--- config.mk ---
export PLATFORM = asap7
export DESIGN_NAME = add_sub_seq
export DESIGN_NICKNAME = d
export VERILOG_FILES = /design/src/rtl/add_sub_defs.sv /design/src/rtl/add_sub_chunk.sv /design/src/rtl/fa.sv /design/src/rtl/add_sub_seq.sv
export SDC_FILE = /design/constraint.sdc
export NUM_CORES = 1
export LEC_CHECK = 0
export BUFFER_PORTS_ARGS = -buffer_cell BUFx2_ASAP7_75t_R
export CAP_MARGIN = 0
export CORE_ASPECT_RATIO = 1.5
export CORE_MARGIN = 1
export CORE_UTILIZATION = 43
export CORNER = BC
export CTS_CLUSTER_SIZE = 16
export DETAILED_ROUTE_END_ITERATION = 8
export GPL_ROUTABILITY_DRIVEN = 0
export SYNTH_ARGS = -nofsm -noshare
export SYNTH_HDL_FRONTEND = slang
export SYNTH_HIERARCHICAL = 1
export SYNTH_MINIMUM_KEEP_SIZE = 0
export SYNTH_SLANG_ARGS = --single-unit
--- constraint.sdc ---
# times in ps, capacitances in fF
create_clock -name clk -period 480 [get_ports clk]
set_input_delay 48 -clock clk [delete_from_list [all_inputs] [get_ports clk]]
set_output_delay 48 -clock clk [all_outputs]
set_load 0.5 [all_outputs]
--- src/rtl/add_sub_defs.sv ---
// Shared encodings for the sequential adder/subtractor.
package add_sub_defs;

  typedef enum logic [1:0] {
    OP_ADD = 2'b00,
    OP_SUB = 2'b01,
    OP_ADC = 2'b10,
    OP_SBB = 2'b11
  } op_e;

  typedef enum logic [1:0] {
    S_IDLE = 2'b00,
    S_RUN  = 2'b01,
    S_DONE = 2'b10
  } state_e;

endpackage

--- src/rtl/add_sub_chunk.sv ---
// CHUNK-bit combinational ripple slice; also exposes the carry into its MSB
// so the caller can derive signed overflow on the top slice.
module add_sub_chunk #(
  parameter int unsigned CHUNK = 4
) (
  input  logic [CHUNK-1:0] a,
  input  logic [CHUNK-1:0] y,
  input  logic             ci,
  output logic [CHUNK-1:0] s,
  output logic             co,
  output logic             c_msb_in
);

  logic [CHUNK:0] c;

  assign c[0] = ci;

  for (genvar i = 0; i < CHUNK; i++) begin : g_bit
    fa u_fa (
      .a  (a[i]),
      .b  (y[i]),
      .ci (c[i]),
      .s  (s[i]),
      .co (c[i+1])
    );
  end

  assign co       = c[CHUNK];
  assign c_msb_in = c[CHUNK-1];

endmodule

--- src/rtl/fa.sv ---
// Single-bit full adder cell.
module fa (
  input  logic a,
  input  logic b,
  input  logic ci,
  output logic s,
  output logic co
);

  // Sum and majority carry.
  always_comb begin
    s  = a ^ b ^ ci;
    co = (a & b) | (a & ci) | (b & ci);
  end

endmodule

--- src/rtl/add_sub_seq.sv ---
// Multi-cycle adder/subtractor: one CHUNK-bit slice per clock through a
// registered carry, with optional signed saturation and C/V/Z/N flags.
module add_sub_seq
  import add_sub_defs::*;
#(
  parameter int unsigned WIDTH = 16,
  parameter int unsigned CHUNK = 4
) (
  input  logic             clk,
  input  logic             rst_n,
  input  logic             in_valid,
  output logic             in_ready,
  input  logic [1:0]       op,
  input  logic             cin,
  input  logic             sat,
  input  logic [WIDTH-1:0] a,
  input  logic [WIDTH-1:0] b,
  output logic             out_valid,
  input  logic             out_ready,
  output logic [WIDTH-1:0] result,
  output logic             c_flag,
  output logic             v_flag,
  output logic             z_flag,
  output logic             n_flag
);

  localparam int unsigned NCHUNK = WIDTH / CHUNK;
  localparam int unsigned IDXW   = (NCHUNK > 1) ? $clog2(NCHUNK) : 1;
  localparam logic [CHUNK-1:0] CHUNK_MASK = {CHUNK{1'b1}};
  localparam logic [WIDTH-1:0] SAT_POS = {1'b0, {(WIDTH-1){1'b1}}};
  localparam logic [WIDTH-1:0] SAT_NEG = {1'b1, {(WIDTH-1){1'b0}}};

  // Reject parameter sets that cannot be sliced evenly.
  if (WIDTH < 2 || CHUNK < 1 || CHUNK > WIDTH || (WIDTH % CHUNK) != 0) begin : g_param_check
    $error("add_sub_seq: illegal WIDTH/CHUNK combination");
  end

  state_e            state_q;
  logic [IDXW-1:0]   idx_q;
  logic [WIDTH-1:0]  a_q;
  logic [WIDTH-1:0]  y_q;
  logic              sat_q;
  logic              carry_q;
  logic [WIDTH-1:0]  result_q;
  logic              c_q, v_q, z_q, n_q;
  logic              out_valid_q;

  logic [CHUNK-1:0]  slice_a, slice_y, slice_s;
  logic              slice_co, slice_c_msb;
  logic [WIDTH-1:0]  sum_d;
  logic [WIDTH-1:0]  final_d;
  logic              v_d;
  logic              last_d;
  op_e               op_w;
  int unsigned       sh;

  assign op_w = op_e'(op);

  add_sub_chunk #(.CHUNK(CHUNK)) u_chunk (
    .a        (slice_a),
    .y        (slice_y),
    .ci       (carry_q),
    .s        (slice_s),
    .co       (slice_co),
    .c_msb_in (slice_c_msb)
  );

  // Select the active slice and merge its sum into the running result.
  always_comb begin
    sh      = 32'(idx_q) * CHUNK;
    slice_a = CHUNK'(a_q >> sh);
    slice_y = CHUNK'(y_q >> sh);
    sum_d   = (result_q & ~(WIDTH'(CHUNK_MASK) << sh)) | (WIDTH'(slice_s) << sh);
    last_d  = (idx_q == IDXW'(NCHUNK - 1));
    // Carry into vs. out of the MSB differ exactly on signed overflow.
    v_d     = slice_co ^ slice_c_msb;
    final_d = sum_d;
    if (sat_q && v_d) begin
      final_d = sum_d[WIDTH-1] ? SAT_POS : SAT_NEG;
    end
  end

  // Control FSM with operand latches, slice accumulation and flag registers.
  always_ff @(posedge clk or negedge rst_n) begin
    if (!rst_n) begin
      state_q     <= S_IDLE;
      idx_q       <= '0;
      a_q         <= '0;
      y_q         <= '0;
      sat_q       <= 1'b0;
      carry_q     <= 1'b0;
      result_q    <= '0;
      c_q         <= 1'b0;
      v_q         <= 1'b0;
      z_q         <= 1'b0;
      n_q         <= 1'b0;
      out_valid_q <= 1'b0;
    end else begin
      case (state_q)
        S_IDLE: begin
          if (in_valid) begin
            a_q     <= a;
            y_q     <= b ^ {WIDTH{op[0]}};
            sat_q   <= sat;
            carry_q <= (op_w == OP_ADC || op_w == OP_SBB) ? cin : op[0];
            idx_q   <= '0;
            state_q <= S_RUN;
          end
        end
        S_RUN: begin
          carry_q  <= slice_co;
          idx_q    <= idx_q + IDXW'(1);
          result_q <= sum_d;
          if (last_d) begin
            result_q    <= final_d;
            c_q         <= slice_co;
            v_q         <= v_d;
            z_q         <= (final_d == '0);
            n_q         <= final_d[WIDTH-1];
            out_valid_q <= 1'b1;
            state_q     <= S_DONE;
          end
        end
        S_DONE: begin
          if (out_ready) begin
            out_valid_q <= 1'b0;
            state_q     <= S_IDLE;
          end
        end
        default: state_q <= S_IDLE;
      endcase
    end
  end

  assign in_ready  = (state_q == S_IDLE);
  assign out_valid = out_valid_q;
  assign result    = result_q;
  assign c_flag    = c_q;
  assign v_flag    = v_q;
  assign z_flag    = z_q;
  assign n_flag    = n_q;

endmodule
==> results of run 1 <==
## cells in the final DEF (no fill, tap or decap), types with 2 or more instances in the layout
| master | count |
|---|---|
| INVx5 | 2 |
| AND2x2 | 15 |
| OA21x2 | 26 |
| INVx1 | 43 |
| AND3x1 | 4 |
| NAND2x1 | 34 |
| BUFx2 | 62 |
| BUFx3 | 4 |
| OAI22x1 | 6 |
| AOI21x1 | 8 |
| TIEHIx1 | 58 |
| INVx4 | 2 |
| AO32x1 | 6 |
| OR3x1 | 3 |
| AO21x1 | 43 |
| OA211x2 | 13 |
| OR2x2 | 6 |
| NOR2x1 | 23 |
| OA22x2 | 4 |
| XNOR2x2 | 8 |
| AND4x1 | 4 |
| BUFx4 | 9 |
| INVx3 | 9 |
| OAI21x1 | 9 |
| XOR2x2 | 8 |
| FAx1 | 4 |
| DFFASRHQNx1 | 58 |
## synth_stat cells, types with 3 or more instances
master	count	area, um^2
AND2x2	15	1.312
XNOR2x2	8	1.283
OR2x2	6	0.5249
INVx1	43	1.881
OA22x2	4	0.5832
INVx3	8	0.5832
AND3x1	4	0.3499
NAND2x1	34	2.974
AO21x1	43	3.762
FAx1	4	0.8165
BUFx2	21	1.531
NOR2x1	23	2.012
OA21x2	26	2.654
OR3x1	3	0.2624
XOR2x2	8	1.283
OA211x2	13	1.516
OAI21x1	9	1.050
OAI22x1	6	0.8748
AO32x1	6	0.6998
AND4x1	4	0.4082
DFFASRHQNx1	58	21.99
BUFx3	4	0.3499
AOI21x1	8	0.9331
## sequential cells by signal, summed over array words and instances (netlist names)
register,cells
a_q,16
c_flag,1
carry_q,1
idx_q,2
out_valid,1
result,16
sat_q,1
state_q,2
v_flag,1
y_q,16
z_flag,1
## through the flow
stage | cell area (um^2) | worst slack (ps)
floorplan | 53.30 | 47.90
global placement | 58.93 | 71.44
detailed placement | 58.93 | 65.79
CTS | 60.61 | 62.66
global route | 60.61 | 43.62
finish | 60.61 | 59.18
## cell families after synthesis
family,count (synthesis)
flip-flops,58
buffers and inverters,77
other,1
XOR/XNOR,17
AO/OA/AOI/OAI,117
adder cells (fa/ha/maj),4
AND/OR/NAND/NOR,92
## routing by layer
metal	share of wire (%)	up-vias	track usage (%)
M7	0	-	0
M6	0	0	0
M5	5.3	0	3.259
M4	6.5	46	2.425
M3	53	176	16.72
M2	35	1909	15.12
M1	-	1347	-
## final cells by class
type                    instances  area [um^2]  area share, %
clock buffers                  11        1.225          2.021
clock inverters                 5       0.4520         0.7457
inverters                      51        2.464          4.065
multi-input cells             230        24.29          40.08
flip-flops and latches         58        21.99          36.28
well taps                      98        2.858          4.715
tie cells                      58        2.537          4.186
repair buffers                 65        4.797          7.914
## worst max path at each step
stage / start / to / slack, ps
detailed placement: idx_q[1] / z_flag / 66
CTS: idx_q[1] / z_flag / 63
floorplan: idx_q[1] / z_flag / 48
global placement: idx_q[1] / z_flag / 71
global route: idx_q[1] / z_flag / 44
finish: idx_q[1] / z_flag / 59
==> run metrics, run 1 <==
xor and xnor area share after synthesis=5.395%; Routed M4 length=64 um; Hold Path Sink=a_q[11]; slowest CP cell=DFFASRHQNx1; Final Critical Period=420.8 ps; slowest stage delay, CP=44 ps; placed cells=560; Iter 0 DRT Violations=98; Fmax achieved=2376 MHz; Final Hold Viols=0; # fillers=644; fraction of the mapped netlist area in adder cells=1.607%; Worst Min Path Start=a[11]; CP top delay family=compound AO/OA/AOI/OAI gates; #FFs+latches synth=58; syn avg cell area=0.1388 um^2; first-pass GRT wire length=1639 um; post-synthesis simple-gate area fraction=16.50%; fin nets=517; final setup vio count=0; CTS root buf=BUFx4; number of cells on the critical path=17; Rel. slew slack=38.59%; status=finished clean; largest family of logic cells by synthesized area=compound AO/OA/AOI/OAI gates; DR pass1 iterations=4; crit path buf inv count=6; CTS H-tree lvls=3; Cells after Synth=366; CP required=522 ps; Fin Setup TNS=0 ps; register area share after synthesis=43.27%; r2r worst-path depth=17; Clock transition at path regs=17 ps; critical-path cell list=BUFx3 -> INVx1 -> OAI21x1 -> AO21x1 -> FAx1 -> INVx3 -> FAx1 -> INVx3 -> FAx1 -> INVx3 -> FAx1 -> INVx3 -> XNOR2x1 -> OR2x2 -> OA211x2 -> OA211x2 -> AO32x1; Top FF cell, synth=DFFASRHQNx1; routed length on M2=349 um; Worst Path Max Fanout=23; R2R Path Start=idx_q[1]; area of the mapped netlist=50.81 um^2; Worst-Margin Slew=196.5 ps; gr usage total=7.704%; Final Max Tran Viols=0; vias in the first global route=3477; reg-to-reg endpoint=z_flag; RSZ-0062 raised after global routing=no; Hold Path Class=in2reg; via/cell ratio=6.038; Top Ports=62; IO buf count=61; P&R area growth vs syn=19.28%; initial core utilization=43.63%; TritonCTS Sinks=58; # hold bufs at CTS=0; antenna fix cells=0; post-route ant nets=0; Non-Filler Instances=576; Worst Clk Skew=3.064 ps; chip height=15.31 um; Setup CP Type=reg2reg; Synth warnings=37; worst hold margin=12.50 ps; M3 routed WL=519 um; DR vias=3478; CTS max path bufs=2; largest net degree at the start of global routing=59; share of cells above drive strength 1=35.77%; CP startpoint kind=flip-flop; FF-to-FF setup slack=59 ps; Crit. End Element=flip-flop; CTS tree=built; Worst-Skew Late Latency=46 ps; WL per Instance=1.712 um; die area=166.5 um^2; CORE AREA=116.5 um^2; max-cap viol count=0; period utilization=87.67%; async set or reset register ratio after synthesis=100.0%; DRC violation count after routing=0; hpwl dp=748.9 um; synth unique cells=31; fin util=52.05%; Setup Fix Bufs, Post-CTS=0; CTS Buf Count=9; WL final=986 um; Compound-Gate Fraction of Synth Area=24.30%; Hold Path Depth=2; FP Rows=49; Die X=10.88 um; total gr overflow=0; WP data arrival=463 ps; post-CTS resize count=0
Power of run 1 is not shown: default switching activity piles up to over one toggle a cycle in this logic, so the estimate is an artifact.
==> run 2: changes to the inputs <==
PLACE_DENSITY = 0.67   (was default)
clock period = 380 ps   (was 480 ps; I/O delays follow)
==> run 2 against run 1 <==
Net effect: non-clock buffer count rose by 18; critical path depth did not move; global-route usage fell by 0.12 points; sequential share of layout area fell by 0.89 points; utilization rose by 1.3 points; final area rose by 2.5%; die area did not move; critical endpoint unchanged.
==> run metrics, run 2 (same netlist as run 1, synthesis figures left out) <==
Worst Path Max Fanout=7 (was 23); post-route ant nets=0 (unchanged); Clock transition at path regs=14 ps (was 17 ps); critical-path cell list=BUFx6f -> NAND2x1 -> OA211x2 -> AO21x1 -> FAx1 -> INVx3 -> FAx1 -> INVx3 -> FAx1 -> INVx3 -> FAx1 -> INVx3 -> INVx3 -> AND4x1 -> OA211x2 -> OA211x2 -> AO32x1 (was BUFx3 -> INVx1 -> OAI21x1 -> AO21x1 -> FAx1 -> INVx3 -> FAx1 -> INVx3 -> FAx1 -> INVx3 -> FAx1 -> INVx3 -> XNOR2x1 -> OR2x2 -> OA211x2 -> OA211x2 -> AO32x1); Crit. End Element=flip-flop (unchanged); CTS H-tree lvls=3 (unchanged); via/cell ratio=5.922 (was 6.038); period utilization=99.67% (was 87.67%); most used cell, CP=INVx3; slowest CP cell=DFFASRHQNx1 (unchanged); DR vias=3500 (was 3478); RSZ-0062 raised after global routing=yes (was no); Routed M4 length=64 um (unchanged); CP required=411 ps (was 522 ps); vias in the first global route=3460 (was 3477); DR pass1 iterations=4 (unchanged); gr usage total=7.583% (was 7.704%); CTS tree=built (unchanged); # fillers=676 (was 644); Sequential Area=21.99 um^2 (unchanged); WP data arrival=410 ps (was 463 ps); total gr overflow=0 (unchanged); final setup vio count=0 (unchanged); fin nets=535 (was 517); Setup CP Type=reg2reg (unchanged); P&R area growth vs syn=22.27% (was 19.28%); commonest non-fill, non-tap cell in the layout=BUFx2 (unchanged); Die X=10.88 um (unchanged); CORE AREA=116.5 um^2 (unchanged); Worst-Skew Late Latency=45 ps (was 46 ps); Fmax achieved=2640 MHz (was 2376 MHz); Worst Clk Skew=2.440 ps (was 3.064 ps); WL final=972 um (was 986 um); Final Critical Period=378.7 ps (was 420.8 ps); Final Hold Viols=0 (unchanged); area taken by multi-input logic gates=24.30 um^2 (was 24.29 um^2); largest net degree at the start of global routing=59 (unchanged); share of cells above drive strength 1=38.13% (was 35.77%); antenna fix cells=0 (unchanged); chip height=15.31 um (unchanged); Worst-Margin Slew=196.6 ps (was 196.5 ps); CP startpoint kind=flip-flop (unchanged); Hold Path Class=in2reg (unchanged); FP Rows=49 (unchanged); Top Ports=62 (unchanged); Rel. slew slack=38.57% (was 38.59%); routed length on M2=328 um (was 349 um); Iter 0 DRT Violations=109 (was 98); M3 routed WL=521 um (was 519 um); WL per Instance=1.645 um (was 1.712 um); max-cap viol count=0 (unchanged); IO buf count=61 (unchanged); slowest stage delay, CP=51 ps (was 44 ps); fin util=53.35% (was 52.05%); most frequent cells in the layout=BUFx2 (64), DFFASRHQNx1 (58), TIEHIx1 (58) (was BUFx2 (62), DFFASRHQNx1 (58), TIEHIx1 (58)); die area=166.5 um^2 (unchanged); hpwl dp=760.6 um (was 748.9 um); DRC violation count after routing=0 (unchanged); first-pass GRT wire length=1618 um (was 1639 um); CTS root buf=BUFx4 (unchanged); TritonCTS Sinks=58 (unchanged); CTS max path bufs=2 (unchanged); CTS Buf Count=9 (unchanged); Final Max Tran Viols=0 (unchanged); status=finished clean (unchanged); initial core utilization=43.63% (unchanged)
## run 2: cell types whose count changed in the layout (fill, tap and decap cells not counted), sizes merged
| cell | before | now |
|---|---|---|
| INV | 56 | 51 |
| BUF | 76 | 96 |
## run 2: what timing repair did
item / CTS / global route
resized for setup: 1 / 3
pin swaps: 4 / 12
cloned: 0 / 1
endpoints found under the setup margin: 1 / 3
setup buffers: 0 / 8
hold buffers: 0 / 0
## run 2: cell type report
class,instances,area share (%)
multi-input cells,230,39.12
flip-flops and latches,58,35.39
tie cells,58,4.084
repair buffers,83,10.51
clock buffers,13,2.276
well taps,98,4.600
inverters,51,4.013
## run 2: layer usage
layer	share of wire (%)	track usage [%]	vias to the layer above
M1	-	-	1376
M2	34	14.40	1903
M3	54	16.27	172
M4	6.6	2.638	49
M5	6.0	3.735	0
M6	0	0	0
M7	0	0	-
## run 2: critical path, delay by kind of cell, from the launching register on
kind                       cells  cell delay (ps)
buffers and inverters          6               69
adders and majority gates      4              113
AOI/OAI and AO/OA              5              101
DFF                            1               51
and+or+nand+nor                2               28
## run 2: path summary, 6_finish.rpt
| check | from | endpoint | slack, ps | cells after the start |
|---|---|---|---|---|
| worst max-delay path | idx_q[1] | z_flag | 1 | 17 |
| worst min-delay path | sat | sat_q | 4 | 2 |
| worst max register to register | idx_q[1] | z_flag | 1 | 17 |
| worst min register to register | result[1] | result[1] | 42 | 1 |
| max in group asynchronous | rst_n | a_q[3] | 311 | 1 |
| min in group asynchronous | rst_n | out_valid | 29 | 1 |
## run 2: through the flow
step | hold slack (ps) | instances | instance area, um^2 | setup WS, ps | TNS, ps
finish | 4.489 | 591 | 62.13 | 1.259 | 0
global route | 1.778 | 591 | 62.13 | -7.752 | -13.27
CTS | 3.886 | 582 | 61.27 | 3.196 | 0
detailed placement | 42.59 | 569 | 59.84 | -0.5478 | -0.5478
global placement | 42.29 | 569 | 59.84 | 4.019 | 0
floorplan | 21.10 | 423 | 53.90 | -22.09 | -69.74
Power of run 2 is left out for the same reason.
==> run 3: changes to the inputs <==
CTS_BUF_LIST = BUFx16f_ASAP7_75t_R   (was default)
SLEW_MARGIN = 10   (was default)
TNS_END_PERCENT = 20   (was default)
==> run 3 against run 2 <==
Net effect: clock skew is 0.80 ps higher; flip-flop and latch count unchanged; setup slack improved by 0.68 ps; global-route usage barely moved; die area unchanged; maximum frequency grew 0.18%; critical path depth unchanged; first-iteration DRC count unchanged; highest routed layer unchanged.
==> run metrics, run 3 (same netlist as run 1, synthesis figures left out) <==
status=finished clean (unchanged); Final Max Tran Viols=0 (unchanged); DRC violation count after routing=0 (unchanged); Sequential Area=21.99 um^2 (unchanged); post-route ant nets=0 (unchanged); reg-to-reg endpoint=z_flag (unchanged); vias in the first global route=3437 (was 3460); CTS Buf Count=9 (unchanged); RSZ-0062 raised after global routing=yes (unchanged); first-pass GRT wire length=1613 um (was 1618 um); IO buf count=61 (unchanged); Routed M4 length=60 um (was 64 um); WL per Instance=1.656 um (was 1.645 um); Setup CP Type=reg2reg (unchanged); Worst Path Max Fanout=10 (was 7); area taken by multi-input logic gates=24.35 um^2 (was 24.30 um^2); CTS tree=built (unchanged); Worst-Skew Late Latency=37 ps (was 45 ps); CP top delay family=adder cells (unchanged); slowest CP cell=DFFASRHQNx1 (unchanged); CTS H-tree lvls=3 (unchanged); share of cells above drive strength 1=37.55% (was 38.13%); M3 routed WL=527 um (was 521 um); DR vias=3504 (was 3500); initial core utilization=43.63% (unchanged); crit path from=idx_q[1] (unchanged); Rel. slew slack=40.12% (was 38.57%); worst hold margin=13.88 ps (was 4.489 ps); routed length on M2=336 um (was 328 um); Fmax achieved=2645 MHz (was 2640 MHz); period utilization=99.49% (was 99.67%); gr usage total=7.603% (was 7.583%); slowest stage delay, CP=47 ps (was 51 ps); CTS max path bufs=2 (unchanged); Iter 0 DRT Violations=109 (unchanged); Clock transition at path regs=8 ps (was 14 ps); hpwl dp=757.4 um (was 760.6 um); Final Hold Viols=0 (unchanged); WL final=974 um (was 972 um); CP required=401 ps (was 411 ps); # hold bufs at CTS=0 (unchanged); CORE AREA=116.5 um^2 (unchanged); number of cells on the critical path=17 (unchanged); CP startpoint kind=flip-flop (unchanged); via/cell ratio=5.959 (was 5.922); worst setup path end=z_flag (unchanged); # fillers=652 (was 676); Top Ports=62 (unchanged); chip height=15.31 um (unchanged); FP Rows=49 (unchanged); Crit. End Element=flip-flop (unchanged); FF-to-FF setup slack=2 ps (was 1 ps); largest net degree at the start of global routing=59 (unchanged); die area=166.5 um^2 (unchanged); CTS root buf=BUFx16f (was BUFx4); r2r worst-path depth=17 (unchanged); max-cap viol count=0 (unchanged); critical-path cell list=BUFx6f -> NAND2x1 -> OA211x2 -> AO21x1 -> FAx1 -> INVx3 -> FAx1 -> INVx3 -> FAx1 -> INVx3 -> FAx1 -> INVx3 -> INVx3 -> AND4x1 -> OA211x2 -> OA211x2 -> AO32x1 (unchanged); R2R Path Start=idx_q[1] (unchanged); Worst Clk Skew=3.242 ps (was 2.440 ps); Worst-Margin Slew=191.6 ps (was 196.6 ps); most used cell, CP=INVx3 (unchanged); commonest non-fill, non-tap cell in the layout=BUFx2 (unchanged); P&R area growth vs syn=25.08% (was 22.27%); Die X=10.88 um (unchanged); TritonCTS Sinks=58 (unchanged); fin nets=530 (was 535); crit path buf inv count=6 (unchanged); most frequent cells in the layout=BUFx2 (61), DFFASRHQNx1 (58), TIEHIx1 (58) (was BUFx2 (64), DFFASRHQNx1 (58), TIEHIx1 (58)); Hold Path Class=in2reg (unchanged); DR pass1 iterations=4 (unchanged); WP data arrival=399 ps (was 410 ps); total gr overflow=0 (unchanged); Final Critical Period=378.1 ps (was 378.7 ps); antenna fix cells=0 (unchanged); final setup vio count=0 (unchanged)
run 3: changes by cell type in the layout (fill, tap and decap cells not counted):
| cell | delta |
|---|---|
| BUFx16f | +9 |
| BUFx4 | -9 |
| INVx2 | +5 |
| BUFx3 | -4 |
| BUFx2 | -3 |
| BUFx8 | -2 |
| AO21x1 | +1 |
| AO21x2 | -1 |
| INVx1 | +1 |
| NAND2x1 | -1 |
| NAND2x2 | +1 |
run 3: through the flow:
stage / worst slack, ps / utilization, % / setup TNS [ps] / area, um^2 / instances
global placement: 4.557 / 51.38 / 0 / 59.84 / 569
finish: 1.942 / 54.58 / 0 / 63.55 / 588
CTS: 2.735 / 54.16 / 0 / 63.07 / 584
floorplan: -22.09 / - / -69.98 / 53.84 / 423
detailed placement: -0.6414 / 51.38 / -0.6414 / 59.84 / 569
global route: -8.238 / 54.58 / -12.20 / 63.55 / 588
run 3: what timing repair did:
| action | in CTS | in global routing |
|---|---|---|
| setup endpoints to repair | 1 | 12 |
| endpoints found under the hold margin | 0 | 0 |
| pin swaps | 4 | 6 |
| resized for setup | 1 | 3 |
| setup buffers | 0 | 4 |
run 3: worst min path at each step:
stage	start	endpoint	cells after the start
floorplan	rst_n	a_q[0]	0
global placement	result[1]	result[1]	1
detailed placement	result[10]	result[10]	1
CTS	a[5]	a_q[5]	2
global route	a[7]	a_q[7]	2
finish	a[5]	a_q[5]	2
run 3: worst register-to-register path, stage by stage, from the launching register on:
cell,delay [ps]
DFFASRHQNx1,47
BUFx6f,19
NAND2x1,8
OA211x2,25
AO21x1,21
FAx1,26
INVx3,9
FAx1,23
INVx3,9
FAx1,23
INVx3,12
FAx1,44
INVx3,12
INVx3,8
AND4x1,22
OA211x2,19
OA211x2,19
AO32x1,17
run 3: area by class of cell:
class,count,share of cell area [%]
Tap cell,98,4.496
Multi-Input combinational cell,230,38.31
Clock inverter,6,0.5276
Inverter,51,3.923
Tie cell,58,3.992
Timing Repair Buffer,78,9.612
Clock buffer,9,4.542
Sequential cell,58,34.60
run 3: per-layer routing:
metal	part of all wire, %	global-route usage, %
M7	0	0
M6	0	0
M5	5.1	3.259
M4	6.2	2.329
M3	54	16.63
M2	34	14.80
Power of run 3 is left out for the same reason.
